$ cat src/rtl/panel_switch_bank.sv
// Front-panel switch bank: turns keyboard cursor actions into toggle, momentary
// and three-position AUX switch state, plus rate-limited command pulses.
module panel_switch_bank #(
   parameter int unsigned SWITCHES_ST_COUNT      = 18,
   parameter int unsigned SWITCHES_ST_AUX1_INDEX = 23,
   parameter int unsigned SWITCHES_ST_AUX2_INDEX = 24,
   parameter int unsigned LOCKOUT_CYCLES         = 16
) (
   input  logic                         clk,
   input  logic                         reset,
   input  logic [4:0]                   cursor_index,
   input  logic [1:0]                   cursor_action,
   output logic [SWITCHES_ST_COUNT-1:0] toggles,
   output logic [4:0]                   cmd_up_pos,
   output logic [4:0]                   cmd_dn_pos,
   output logic [4:0]                   cmd_up_pulse,
   output logic [4:0]                   cmd_dn_pulse,
   output logic [1:0]                   aux1_pos,
   output logic [1:0]                   aux2_pos
);

   localparam int unsigned MOM_COUNT = 5;
   localparam int unsigned LOCK_W    = $clog2(LOCKOUT_CYCLES + 1);
   localparam logic [LOCK_W-1:0] LOCK_LOAD = LOCK_W'(LOCKOUT_CYCLES);
   localparam logic [4:0] AUX1_IDX = 5'(SWITCHES_ST_AUX1_INDEX);
   localparam logic [4:0] AUX2_IDX = 5'(SWITCHES_ST_AUX2_INDEX);

   typedef enum logic [1:0] {
      ACT_OFF  = 2'd0,
      ACT_UP   = 2'd1,
      ACT_DOWN = 2'd2,
      ACT_MOVE = 2'd3
   } act_e;

   logic [4:0]                   idx_q;
   act_e                         act_q, act_qq;
   logic [SWITCHES_ST_COUNT-1:0] tog_q, tog_d;
   logic [MOM_COUNT-1:0]         up_pos_q, up_pos_d;
   logic [MOM_COUNT-1:0]         dn_pos_q, dn_pos_d;
   logic [MOM_COUNT-1:0]         up_pulse_q, up_pulse_d;
   logic [MOM_COUNT-1:0]         dn_pulse_q, dn_pulse_d;
   logic [1:0]                   aux1_q, aux1_d;
   logic [1:0]                   aux2_q, aux2_d;
   logic [LOCK_W-1:0]            lock_q, lock_d;
   logic                         evt;

   // Only a change of action is an event; sliding the cursor alone is not.
   assign evt = (act_q != act_qq);

   always_comb begin
      tog_d      = tog_q;
      up_pos_d   = up_pos_q;
      dn_pos_d   = dn_pos_q;
      up_pulse_d = '0;
      dn_pulse_d = '0;
      aux1_d     = aux1_q;
      aux2_d     = aux2_q;
      lock_d     = (lock_q != '0) ? lock_q - LOCK_W'(1) : lock_q;

      if (evt) begin
         for (int unsigned i = 0; i < SWITCHES_ST_COUNT; i++) begin
            if (idx_q == 5'(i)) begin
               if (act_q == ACT_UP)
                  tog_d[i] = 1'b1;
               else if (act_q == ACT_OFF)
                  tog_d[i] = 1'b0;
            end
         end

         if (act_q == ACT_MOVE) begin
            up_pos_d = '0;
            dn_pos_d = '0;
         end

         // Positions always follow the press; the pulse is dropped during lockout.
         for (int unsigned i = 0; i < MOM_COUNT; i++) begin
            if (idx_q == 5'(SWITCHES_ST_COUNT + i)) begin
               unique case (act_q)
                  ACT_UP: begin
                     up_pos_d[i] = 1'b1;
                     dn_pos_d[i] = 1'b0;
                     if (lock_q == '0) begin
                        up_pulse_d[i] = 1'b1;
                        lock_d        = LOCK_LOAD;
                     end
                  end
                  ACT_DOWN: begin
                     up_pos_d[i] = 1'b0;
                     dn_pos_d[i] = 1'b1;
                     if (lock_q == '0) begin
                        dn_pulse_d[i] = 1'b1;
                        lock_d        = LOCK_LOAD;
                     end
                  end
                  default: begin
                     up_pos_d[i] = 1'b0;
                     dn_pos_d[i] = 1'b0;
                  end
               endcase
            end
         end

         if (act_q != ACT_MOVE) begin
            if (idx_q == AUX1_IDX)
               aux1_d = act_q;
            if (idx_q == AUX2_IDX)
               aux2_d = act_q;
         end
      end
   end

   always_ff @(posedge clk) begin
      if (reset) begin
         idx_q      <= '0;
         act_q      <= ACT_OFF;
         act_qq     <= ACT_OFF;
         tog_q      <= '0;
         up_pos_q   <= '0;
         dn_pos_q   <= '0;
         up_pulse_q <= '0;
         dn_pulse_q <= '0;
         aux1_q     <= '0;
         aux2_q     <= '0;
         lock_q     <= '0;
      end else begin
         idx_q      <= cursor_index;
         act_q      <= act_e'(cursor_action);
         act_qq     <= act_q;
         tog_q      <= tog_d;
         up_pos_q   <= up_pos_d;
         dn_pos_q   <= dn_pos_d;
         up_pulse_q <= up_pulse_d;
         dn_pulse_q <= dn_pulse_d;
         aux1_q     <= aux1_d;
         aux2_q     <= aux2_d;
         lock_q     <= lock_d;
      end
   end

   assign toggles      = tog_q;
   assign cmd_up_pos   = up_pos_q;
   assign cmd_dn_pos   = dn_pos_q;
   assign cmd_up_pulse = up_pulse_q;
   assign cmd_dn_pulse = dn_pulse_q;
   assign aux1_pos     = aux1_q;
   assign aux2_pos     = aux2_q;

endmodule

$ cat config.mk
export PLATFORM = ihp-sg13g2
export DESIGN_NAME = panel_switch_bank
export DESIGN_NICKNAME = d
export VERILOG_FILES = /design/src/rtl/panel_switch_bank.sv
export SDC_FILE = /design/constraint.sdc
export NUM_CORES = 1
export LEC_CHECK = 0
export BUFFER_PORTS_ARGS = -buffer_cell sg13g2_buf_2
export CAP_MARGIN = 25
export CORE_MARGIN = 20
export CORE_UTILIZATION = 50
export DETAILED_ROUTE_END_ITERATION = 6
export GPL_TIMING_DRIVEN = 0
export MAX_ROUTING_LAYER = Metal4
export PLACE_DENSITY = 0.77
export SLEW_MARGIN = 30
export SYNTH_ARGS = -nofsm -noshare
export SYNTH_HDL_FRONTEND = slang
export SYNTH_SLANG_ARGS = --single-unit
$ cat constraint.sdc
create_clock -name clk -period 1 [get_ports clk]
set_input_delay 0.1 -clock clk [delete_from_list [all_inputs] [get_ports clk]]
set_output_delay 0.1 -clock clk [all_outputs]
set_load 0.02 [all_outputs]
==> results of run 1 <==
==> layer usage <==
layer / global-route usage, % / vias up / part of all wire (%)
Metal5: - / - / 0
Metal4: 0 / 0 / 4.2
Metal3: 11.2 / 94 / 40
Metal2: 19.6 / 1161 / 55
Metal1: - / 1274 / -
==> layout by cell type, fill, tap and decap left out, types with 6 or more instances in the layout <==
cell type,instances
sg13g2_buf_2,63
sg13g2_dfrbpq_1,47
sg13g2_buf_8,13
sg13g2_dlygate4sd3_1,7
sg13g2_nand3_1,17
sg13g2_buf_4,13
sg13g2_nand2_1,7
sg13g2_nor2_2,9
sg13g2_nand2b_1,20
sg13g2_a21oi_2,6
sg13g2_nand4_1,12
sg13g2_buf_1,43
sg13g2_mux2_1,15
sg13g2_tiehi,56
sg13g2_nor2b_1,24
sg13g2_dfrbpq_2,9
sg13g2_o21ai_1,21
sg13g2_a21oi_1,11
sg13g2_nor2_1,15
sg13g2_nor2b_2,6
==> state kept, by name (all words and copies together), names as in the netlist <==
register      flops
cmd_up_pulse      5
cmd_dn_pulse      5
aux1_pos          2
cmd_dn_pos        5
cmd_up_pos        5
toggles          18
lock_q            5
act_q             2
act_qq            2
idx_q             5
aux2_pos          2
==> cell families (layout without fill, tap and decap cells) <==
group | after synthesis | in the layout | share of synthesized area, %
AO/OA/AOI/OAI | 40 | 40 | 7.61
XOR/XNOR | 2 | 2 | 0.594
buffers and inverters | 20 | 148 | 3.97
flip-flops | 56 | 56 | 56.1
multiplexers | 15 | 15 | 5.57
other | 1 | 56 | 0.148
AND/OR/NAND/NOR | 134 | 134 | 26.0
==> where the power goes <==
part           switching (uW)  internal, uW
Sequential               38.4          3100
Combinational             298           251
Clock                     460           332
==> per-stage QoR <==
step	utilization, %	TNS, ps	setup slack, ps	cells
floorplan	-	0	18.3	323
global placement	61.8	-4600	-181	373
detailed placement	62.8	-13100	-390	386
CTS	70.0	0	0.226	433
global route	73.7	-795	-69.4	451
finish	73.7	-2.88	-2.01	451
==> area by class of cell <==
type                            instances  share of cell area (%)
Inverter                                7                   0.768
Multi-Input combinational cell        191                    29.9
Buffer                                 10                    2.12
Clock buffer                            9                    1.91
Timing Repair Buffer                  122                    19.1
Tie cell                               56                    5.93
Sequential cell                        56                    40.3
==> what timing repair did <==
action,CTS,global route
pin swaps,20,28
setup buffers,40,14
endpoints found under the hold margin,0,7
endpoints found under the setup margin,49,39
gates resized for setup,53,28
hold buffers,0,7
==> worst min path at each step <==
stage / start / end / slack [ps] / depth (start not counted)
6_report: reset / cmd_up_pos[2] / 210 / 5
3_3_place_gp: cursor_index[2] / idx_q[2] / 250 / 2
2_1_floorplan: cursor_action[0] / act_q[0] / 190 / 1
5_1_grt: reset / cmd_up_pos[2] / 200 / 5
4_1_cts: cursor_index[0] / idx_q[0] / 0.9 / 2
3_5_place_dp: cursor_index[0] / idx_q[0] / 250 / 2
==> worst min-delay path, cell delays in order <==
cell	delay, ps
sg13g2_buf_2	90
sg13g2_nor4_2	60
sg13g2_buf_8	80
sg13g2_nand2_1	40
sg13g2_o21ai_1	40
==> out/qor.txt, run 1 <==
Status -> finished with violations
Violations in the final reports -> negative setup slack
Length of routed Metal3 wiring -> 4.44 mm
Top cell type's share of synthesized area -> 56.1%
Number of hold violations in the final report -> 0
Most common cell in the synthesized netlist -> sg13g2_dfrbpq_1
Vias after detailed routing -> 2,529
Initial standard-cell utilization of the core -> 52.6%
Post-route minimum period -> 1000 ps
Via-to-Cell Ratio -> 5.61
Peak per-stage delay on the critical path -> 200 ps
Drt initial violations -> 178
Overall power -> 4480 uW
Fill cell count -> 417
Capture point of the worst reg-to-reg path -> toggles[0]
Highest-delay cell along the critical path -> sg13g2_dfrbpq_2
Number of clock sinks -> 56
Worst-path fanout max -> 4
Cell area after placement -> 5840 sq um
Layout cell share with drive strength beyond 1 -> 30.6%
Number of failing setup endpoints in the final timing report -> 3
Clock Latency Late Sink -> 240 ps
Most used flip-flop cell after synthesis -> sg13g2_dfrbpq_1
Final Cycle Share -> 100%
Total track usage -> 10.3%
Boundary pin count -> 51
Synthesized area per cell -> 18.2 sq um
Critical path destination -> toggles[0]
Register bit total from synthesis -> 56
Taps Inserted -> 0
Number of global-route vias before repair -> 2,480
Ranking of synthesized cells by area -> sg13g2_dfrbpq_1 56%, sg13g2_mux2_1 5.6%, sg13g2_nor2b_1 5.2%, sg13g2_nand2b_1 3.9%, sg13g2_o21ai_1 3.9%
CTS buffer count -> 9
Core box area -> 9300 sq um
Path length in cells of the critical path -> 6
Detailed-router iteration count before antenna repair -> 4
Number of max-fanout violations in the final report -> 0
Wire per inst -> 24.3 um
Required time at the worst-slack endpoint -> 1130 ps
Grt ovf -> 0
Part of the Yosys area used for sequential elements -> 56.1%
Static Leakage -> 0.199 uW
Total DRC errors in the routed layout -> 0
Count of cells along the worst register-to-register path -> 6
Final critical-path setup slack -> -2.01 ps
Sequential Area -> 2760 sq um
Commonest cells in the netlist -> 56 x sg13g2_dfrbpq_1, 28 x sg13g2_nor2b_1, 22 x sg13g2_nor2_1
Clock slew seen by the registers of the worst setup and hold paths -> 50 ps
Antenna viol nets, final -> 0
Classification of the worst setup path -> flop to flop
CP Launch Type -> flop
Detailed placement HPWL -> 7.63 mm
NumNets Final -> 462
Transition time at the pin with the least slew margin -> 253 ps
Kind of path behind the tightest hold check -> primary input to flop
Netlist cell types -> 31
Clk_skew -> 6.65 ps
Metal4 WL post-DR -> 458 um
Maximum capacitance violations -> 0
Buffer and inverter count on the worst path -> 2
Register-to-Register Setup Slack -> -2 ps
Chip height -> 139 um
Critical path endpoint category -> flop
Area Overhead vs Synth -> 40.1%
Port buffer count -> 50
Die extent in x -> 139 um
Wire length of the first global-routing pass -> 16.3 mm
Root Buffer Master -> sg13g2_buf_4
Launch point of the worst reg-to-reg path -> act_q[0]
Maximum clock path buffer count -> 2
Area of the multi-input gates -> 2050 sq um
Area enclosed by the die boundary -> 19,300 sq um
Metal2 routed wirelength after detailed routing -> 6.08 mm
Sum of routed wire length over all layers -> 11.0 mm
Maximum number of pins on one net before global-route repair -> 9
Slew HR -> 89.9%
Count of final max-slew check failures -> 0
Cell type with the largest total area after synthesis -> sg13g2_dfrbpq_1
Global placer's final weighted congestion -> 0.617
Top cell family by delay on the critical path -> buffers and inverters
H-tree depth reported by CTS -> 3
Hold Slack -> 211 ps
Number of antenna diodes -> 0
CTS tree -> done
Mapped Area -> 4890 sq um
Num rows -> 25
Worst VDD drop -> 4.87 mV
Total power divided by cell area -> 654 nW/um^2
Finished Cell Area -> 6850 sq um
Cell count after synthesis -> 268
Maximum operating frequency -> 0.998 GHz
Initial antenna violation count -> 0
Cell-by-cell trace of the critical path -> xor2_1 -> buf_2 -> o21ai_1 -> buf_4 -> nand2b_1 -> mux2_1
RSZ-0062 raised after global routing -> true
Worst Setup SP -> act_q[0]
Arrival time reported for the critical path endpoint -> 1130 ps
Synth Warn # -> 1
Note: power is estimated with default switching activity, not from simulation.
==> run 2: changes to the inputs <==
--- a/config.mk
+++ b/config.mk
@@ -5,9 +5,9 @@
 export SDC_FILE = /design/constraint.sdc
 export NUM_CORES = 1
 export LEC_CHECK = 0
+export ABC_AREA = 1
 export BUFFER_PORTS_ARGS = -buffer_cell sg13g2_buf_2
 export CAP_MARGIN = 25
-export CORE_MARGIN = 20
 export CORE_UTILIZATION = 50
 export DETAILED_ROUTE_END_ITERATION = 6
 export GPL_TIMING_DRIVEN = 0
==> run 2 against run 1 <==
  * The run still ends with negative setup slack unresolved
  * Non-clock buffer count decreased by 17
  * First-iteration DRC count rose by 25%
  * Combinational power up 37%
  * Core utilization is 0.17 points lower
  * Via count is 2.6% lower
  * Wire length decreased by 3.9%
  * Register-to-register slack worse by 98 ps
  * Critical path type unchanged
  * Critical endpoint is now toggles[6]
==> out/qor.txt, run 2 <==
Root Buffer Master -> sg13g2_buf_4
Path length in cells of the critical path -> 8 (+2)
Global placer's final weighted congestion -> 0.601 (-2.7%)
Number of max-fanout violations in the final report -> 0 (unchanged)
Total track usage -> 11.0% (+0.64 points)
Wire per inst -> 22.3 um (-8.3%)
Most common cell in the synthesized netlist -> sg13g2_dfrbpq_1
Maximum operating frequency -> 0.909 GHz (-8.9%)
Cell count after synthesis -> 306 (+14%)
Die extent in x -> 134 um (-3.8%)
Sequential Area -> 2750 sq um (-0.20%)
Core box area -> 9250 sq um (-0.49%)
Synthesized area per cell -> 15.9 sq um (-13%)
Mapped Area -> 4860 sq um (-0.56%)
Initial standard-cell utilization of the core -> 52.5% (about the same)
Count of cells along the worst register-to-register path -> 8 (+2)
Peak per-stage delay on the critical path -> 220 ps (+20 ps)
Post-route minimum period -> 1100 ps (+98.0 ps)
Synth Warn # -> 1 (unchanged)
Port buffer count -> 50 (unchanged)
Slew HR -> 92.2% (+2.3 points)
Arrival time reported for the critical path endpoint -> 1210 ps (+80 ps)
Fill cell count -> 420 (+0.72%)
Clock Latency Late Sink -> 230 ps (about the same)
Final Cycle Share -> 110% (+9.8 points)
Classification of the worst setup path -> flop to flop
Status -> finished with violations
Taps Inserted -> 0 (unchanged)
Via-to-Cell Ratio -> 5.21 (-7.1%)
RSZ-0062 raised after global routing -> true
Count of final max-slew check failures -> 0 (unchanged)
Hold Slack -> 21.0 ps (-190 ps)
Area of the multi-input gates -> 1910 sq um (-6.7%)
Antenna viol nets, final -> 0 (unchanged)
Register bit total from synthesis -> 56 (unchanged)
Final instance count without filler cells -> 473 (+4.9%)
Worst Setup SP -> act_q[0]
Max FFs per register -> 18 (unchanged)
Critical path endpoint category -> flop
Capture point of the worst reg-to-reg path -> toggles[6]
CTS buffer count -> 9 (unchanged)
Final critical-path setup slack -> -100 ps (-98.0 ps)
Grt ovf -> 0 (unchanged)
Total power divided by cell area -> 691 nW/um^2 (+5.7%)
H-tree depth reported by CTS -> 3 (unchanged)
Cell-by-cell trace of the critical path -> xnor2_1 -> nand2_2 -> buf_8 -> buf_8 -> nand4_1 -> nand2_1 -> nand2_1 -> nor2b_1
Part of the Yosys area used for sequential elements -> 56.4% (+0.31 points)
Layout cell share with drive strength beyond 1 -> 30.7% (+0.057 points)
Post-Place Cells -> 428 (+11%)
Vias after detailed routing -> 2,463 (-2.6%)
Maximum capacitance violations -> 0 (unchanged)
Ranking of synthesized cells by area -> sg13g2_dfrbpq_1 56%, sg13g2_nand2_1 8.2%, sg13g2_nand4_1 5.6%, sg13g2_nor2_1 5.5%, sg13g2_nor2b_1 4.1%
Critical path destination -> toggles[6]
Wire length of the first global-routing pass -> 15.6 mm (-4.1%)
Clk_skew -> 5.62 ps (-1.03 ps)
Sum of routed wire length over all layers -> 10.6 mm (-3.9%)
Number of failing setup endpoints in the final timing report -> 41 (+38)
Violations in the final reports -> negative setup slack
CTS tree -> done
Worst-path fanout max -> 5 (+1)
Finished Core Util -> 73.5% (-0.17 points)
Static Leakage -> 0.200 uW (+0.34%)
Commonest cells in the netlist -> 56 x sg13g2_dfrbpq_1, 55 x sg13g2_nand2_1, 37 x sg13g2_nor2_1
Num rows -> 25 (unchanged)
Register-to-Register Setup Slack -> -100 ps (-100 ps)
CP Launch Type -> flop
Kind of path behind the tightest hold check -> primary input to flop
WHS Path Cells -> 2 (-3)
Maximum number of pins on one net before global-route repair -> 9 (unchanged)
Area Overhead vs Synth -> 39.9%
Drt initial violations -> 223 (+25%)
Total DRC errors in the routed layout -> 0 (unchanged)
Number of clock sinks -> 56 (unchanged)
Launch point of the worst reg-to-reg path -> act_q[0]
NumNets Final -> 484 (+4.8%)
Cell type with the largest total area after synthesis -> sg13g2_dfrbpq_1
Area enclosed by the die boundary -> 17,900 sq um (-7.5%)
Netlist cell types -> 25 (-19%)
Setup total negative slack -> -1400 ps (-1400 ps)
Detailed placement HPWL -> 7.33 mm (-3.9%)
Transition time at the pin with the least slew margin -> 196 ps (-56.7 ps)
Boundary pin count -> 51 (unchanged)
Buffer and inverter count on the worst path -> 2 (unchanged)
Number of global-route vias before repair -> 2,399 (-3.3%)
Top cell type's share of synthesized area -> 56.4% (+0.31 points)
Chip height -> 134 um (-3.8%)
Number of antenna diodes -> 0 (unchanged)
Worst VDD drop -> 11.0 mV (+130%)
Most used flip-flop cell after synthesis -> sg13g2_dfrbpq_1
Highest-delay cell along the critical path -> sg13g2_dfrbpq_2
Overall power -> 4700 uW (+4.9%)
Required time at the worst-slack endpoint -> 1110 ps (-20 ps)
Detailed-router iteration count before antenna repair -> 4 (unchanged)
Maximum clock path buffer count -> 2 (unchanged)
Top cell family by delay on the critical path -> simple AND/OR/NAND/NOR gates
Initial antenna violation count -> 0 (unchanged)
Commonest cells after routing, fill and taps aside -> 56 x sg13g2_buf_2, 56 x sg13g2_tiehi, 50 x sg13g2_dfrbpq_1, 43 x sg13g2_nand2_1, 30 x sg13g2_buf_1
Clock slew seen by the registers of the worst setup and hold paths -> 50 ps (about the same)
Number of hold violations in the final report -> 0 (unchanged)
[run 2: changes by cell type after synthesis, moves of 3 or more]
cell and delta:
sg13g2_a21oi_1 -4, sg13g2_and2_1 -5, sg13g2_inv_1 +24, sg13g2_mux2_1 -15, sg13g2_nand2_1 +48, sg13g2_nand2b_1 -16
sg13g2_nand4_1 +13, sg13g2_nor2_1 +15, sg13g2_nor2_2 +5, sg13g2_nor2b_1 -6, sg13g2_nor4_2 -3, sg13g2_o21ai_1 -8
[run 2: how the worst min path moves through the flow]
| stage | end | startpoint |
|---|---|---|
| 2_1_floorplan | act_q[0] | cursor_action[0] |
| 3_3_place_gp | act_q[1] | cursor_action[1] |
| 3_5_place_dp | idx_q[0] | cursor_index[0] |
| 4_1_cts | idx_q[0] | cursor_index[0] |
| 5_1_grt | idx_q[1] | cursor_index[1] |
| 6_report | idx_q[1] | cursor_index[1] |
[run 2: layer usage]
metal	wire [um]	part of all wire, %	GRT usage (%)	vias up
Metal5	0	0	-	-
Metal2	5930	56	21.6	1069
Metal4	627	5.9	0.264	0
Metal1	-	-	-	1314
Metal3	4000	38	11.1	80
[run 2: per-stage QoR]
step                      area [sq um]  setup slack, ps
final                             6800             -100
after global routing              6800             -189
after CTS                         6420            -54.1
after detailed placement          5840             -379
after global placement            5720            -64.5
after floorplan                   5260             69.0
[run 2: layout make-up]
| class | count | share of cell area [%] |
|---|---|---|
| tie | 56 | 5.97 |
| inverter | 33 | 3.01 |
| multi-input combinational | 204 | 28.1 |
| clock buffer | 9 | 1.92 |
| sequential | 56 | 40.5 |
| timing repair buffer | 104 | 18.2 |
| buffer | 11 | 2.29 |
[run 2: timing repair]
action / 4_1_cts / 5_1_grt
gates resized for setup: 59 / 30
hold buffers: 0 / 6
pin swaps: 10 / 29
endpoints found under the setup margin: 43 / 43
setup buffers: 15 / 19
gates cloned: 0 / 0
endpoints found under the hold margin: 0 / 6
[run 2: report_power, final]
part	internal, uW	total, uW	switching, uW
clock network	332	782	450
registers	3120	3170	45.0
logic	341	750	409
total	3790	4700	904
[run 2: kinds of logic (layout without fill, tap and decap cells)]
family / Yosys count / in the layout / share of synthesized area [%]
other: 1 / 56 / 0.149
DFF: 56 / 56 / 56.4
and+or+nand+nor: 174 / 174 / 30.4
xor gates and xnor gates: 3 / 3 / 0.896
buffers and inverters: 45 / 157 / 6.94
AOI/OAI and AO/OA: 27 / 27 / 5.15
==> run 3: changes to the inputs <==
--- a/config.mk
+++ b/config.mk
@@ -13,6 +13,7 @@
 export GPL_TIMING_DRIVEN = 0
 export MAX_ROUTING_LAYER = Metal4
 export PLACE_DENSITY = 0.77
+export RECOVER_POWER = 50
 export SLEW_MARGIN = 30
 export SYNTH_ARGS = -nofsm -noshare
 export SYNTH_HDL_FRONTEND = slang
==> run 3 against run 2 <==
  * The flow still finishes with violations (negative setup slack)
  * Clock power is essentially flat
  * Die area is the same
  * Core utilization unchanged
  * Power hardly changed
  * Sequential share of layout area unchanged
  * Critical path type unchanged
  * Largest cell class unchanged
==> out/qor.txt, run 3 (synthesized netlist as in run 2, its figures left out) <==
Area enclosed by the die boundary -> 17,900 sq um (unchanged)
Critical path endpoint category -> flop
Sw Share -> 19.2% (about the same)
Clock Latency Late Sink -> 230 ps (about the same)
Total track usage -> 11.0% (unchanged)
Core box area -> 9250 sq um (unchanged)
Required time at the worst-slack endpoint -> 1120 ps (about the same)
Global placer's final weighted congestion -> 0.601 (unchanged)
Metal4 WL post-DR -> 642 um (+2.4%)
Violations in the final reports -> negative setup slack
Maximum clock path buffer count -> 2 (unchanged)
Area Overhead vs Synth -> 39.9% (unchanged)
Detailed placement HPWL -> 7.33 mm (unchanged)
Post-Place Cells -> 428 (unchanged)
Count of final max-slew check failures -> 0 (unchanged)
NumNets Final -> 484 (unchanged)
Seq pwr share -> 67.4% (about the same)
Sum of routed wire length over all layers -> 10.6 mm (about the same)
Taps Inserted -> 0 (unchanged)
Arrival time reported for the critical path endpoint -> 1220 ps (about the same)
Port buffer count -> 50 (unchanged)
Hold Slack -> 21.0 ps (+0.00330 ps)
Register-to-Register Setup Slack -> -100 ps (about the same)
Kind of path behind the tightest hold check -> primary input to flop
Length of routed Metal3 wiring -> 4.01 mm (+0.30%)
Number of hold violations in the final report -> 0 (unchanged)
Post-route minimum period -> 1100 ps (+0.461 ps)
Worst VDD drop -> 11.0 mV (unchanged)
RSZ-0062 raised after global routing -> true
Clk_skew -> 5.60 ps (-0.0182 ps)
Via-to-Cell Ratio -> 5.22 (+0.28%)
Transition time at the pin with the least slew margin -> 196 ps (unchanged)
CTS tree -> done
Total power divided by cell area -> 691 nW/um^2 (about the same)
Slew HR -> 92.2% (unchanged)
Clock share of power -> 16.7% (about the same)
Number of clock sinks -> 56 (unchanged)
Clock slew seen by the registers of the worst setup and hold paths -> 50 ps (about the same)
Vias after detailed routing -> 2,470 (+0.28%)
Die extent in x -> 134 um (unchanged)
Max FFs per register -> 18 (unchanged)
Worst-path fanout max -> 8 (+3)
CTS buffer count -> 9 (unchanged)
WHS Path Cells -> 2 (unchanged)
Wire per inst -> 22.3 um (about the same)
Number of max-fanout violations in the final report -> 0 (unchanged)
Static Leakage -> 0.200 uW (unchanged)
Commonest cells after routing, fill and taps aside -> 56 x sg13g2_buf_2, 56 x sg13g2_tiehi, 50 x sg13g2_dfrbpq_1, 43 x sg13g2_nand2_1, 30 x sg13g2_buf_1
Final critical-path setup slack -> -101 ps (-0.461 ps)
Number of antenna diodes -> 0 (unchanged)
Count of cells along the worst register-to-register path -> 7 (-1)
Grt ovf -> 0 (unchanged)
Wire length of the first global-routing pass -> 15.6 mm (unchanged)
Maximum operating frequency -> 0.909 GHz (about the same)
Boundary pin count -> 51 (unchanged)
Internal Pwr Total -> 3790 uW (unchanged)
Num rows -> 25 (unchanged)
Total DRC errors in the routed layout -> 0 (unchanged)
Metal2 routed wirelength after detailed routing -> 5.90 mm (-0.49%)
Maximum capacitance violations -> 0 (unchanged)
CP Launch Type -> flop
P_sw -> 904 uW (about the same)
Number of failing setup endpoints in the final timing report -> 41 (unchanged)
Final Cycle Share -> 110% (about the same)
Status -> finished with violations
Chip height -> 134 um (unchanged)
Initial standard-cell utilization of the core -> 52.5% (unchanged)
Detailed-router iteration count before antenna repair -> 4 (unchanged)
Classification of the worst setup path -> flop to flop
Root Buffer Master -> sg13g2_buf_4
Final instance count without filler cells -> 473 (unchanged)
H-tree depth reported by CTS -> 3 (unchanged)
Maximum number of pins on one net before global-route repair -> 9 (unchanged)
Initial antenna violation count -> 0 (unchanged)
Setup total negative slack -> -1400 ps (+0.970 ps)
Layout cell share with drive strength beyond 1 -> 30.7% (unchanged)
Number of global-route vias before repair -> 2,399 (unchanged)
Proportion of power drawn by combinational gates -> 16.0% (about the same)
Drt initial violations -> 223 (unchanged)
Antenna viol nets, final -> 0 (unchanged)
-- run 3: cell counts in the layout (fill, tap and decap cells not counted) --
Identical to the previous run, type by type.
-- run 3: final timing paths --
check | startpoint | to
worst min register to register | lock_q[0] | lock_q[0]
worst min-delay path | cursor_index[1] | idx_q[1]
worst max-delay path | act_q[0] | cmd_dn_pos[1]
worst max register to register | act_q[0] | cmd_dn_pos[1]
-- run 3: critical path, cell delays in order (launching register included) --
cell and delay (ps):
sg13g2_dfrbpq_2 230, sg13g2_xnor2_1 140, sg13g2_nand2_2 150, sg13g2_buf_8 120, sg13g2_buf_16 80, sg13g2_o21ai_1 80
sg13g2_nand3_1 150, sg13g2_nand2_1 50
-- run 3: repair_timing --
| item | in CTS | in global routing |
|---|---|---|
| pin swaps | 10 | 29 |
| hold endpoints to repair | 0 | 6 |
| hold buffers | 0 | 6 |
| gates resized for setup | 59 | 30 |
| endpoints found under the setup margin | 43 | 43 |
| setup buffers | 15 | 19 |
-- run 3: power by group through the flow --
| stage | clock network, uW | registers, uW | logic (uW) |
|---|---|---|---|
| 2_1_floorplan | 0 | 3190 | 321 |
| 4_1_cts | 809 | 3160 | 643 |
| 6_report | 782 | 3170 | 750 |
| 5_1_grt | 870 | 3170 | 809 |
| 3_3_place_gp | 0 | 3190 | 421 |
| 3_5_place_dp | 0 | 3200 | 471 |
-- run 3: area by class of cell --
| type | count | area [sq um] |
|---|---|---|
| tie cells | 56 | 406 |
| multi-input cells | 204 | 1910 |
| fillers | 420 | 2450 |
| repair buffers | 104 | 1240 |
| flip-flops and latches | 56 | 2750 |
| plain buffers | 11 | 156 |
| clock buffers | 9 | 131 |
| inverters | 33 | 205 |
-- run 3: metrics by stage --
| stage | setup slack [ps] | total power [uW] | utilization, % | instance area, sq um |
|---|---|---|---|---|
| global route | -189 | 4850 | 73.5 | 6800 |
| finish | -101 | 4700 | 73.5 | 6800 |
| floorplan | 69.0 | 3510 | - | 5260 |
| global placement | -64.5 | 3610 | 61.8 | 5720 |
| CTS | -54.1 | 4610 | 69.4 | 6420 |
| detailed placement | -379 | 3670 | 63.1 | 5840 |
-- run 3: per-layer routing --
layer | vias up | GRT usage, % | share of wire, %
Metal1 | 1314 | - | -
Metal2 | 1074 | 21.6 | 56
Metal3 | 82 | 11.1 | 38
Metal4 | 0 | 0.264 | 6.1
Metal5 | - | - | 0
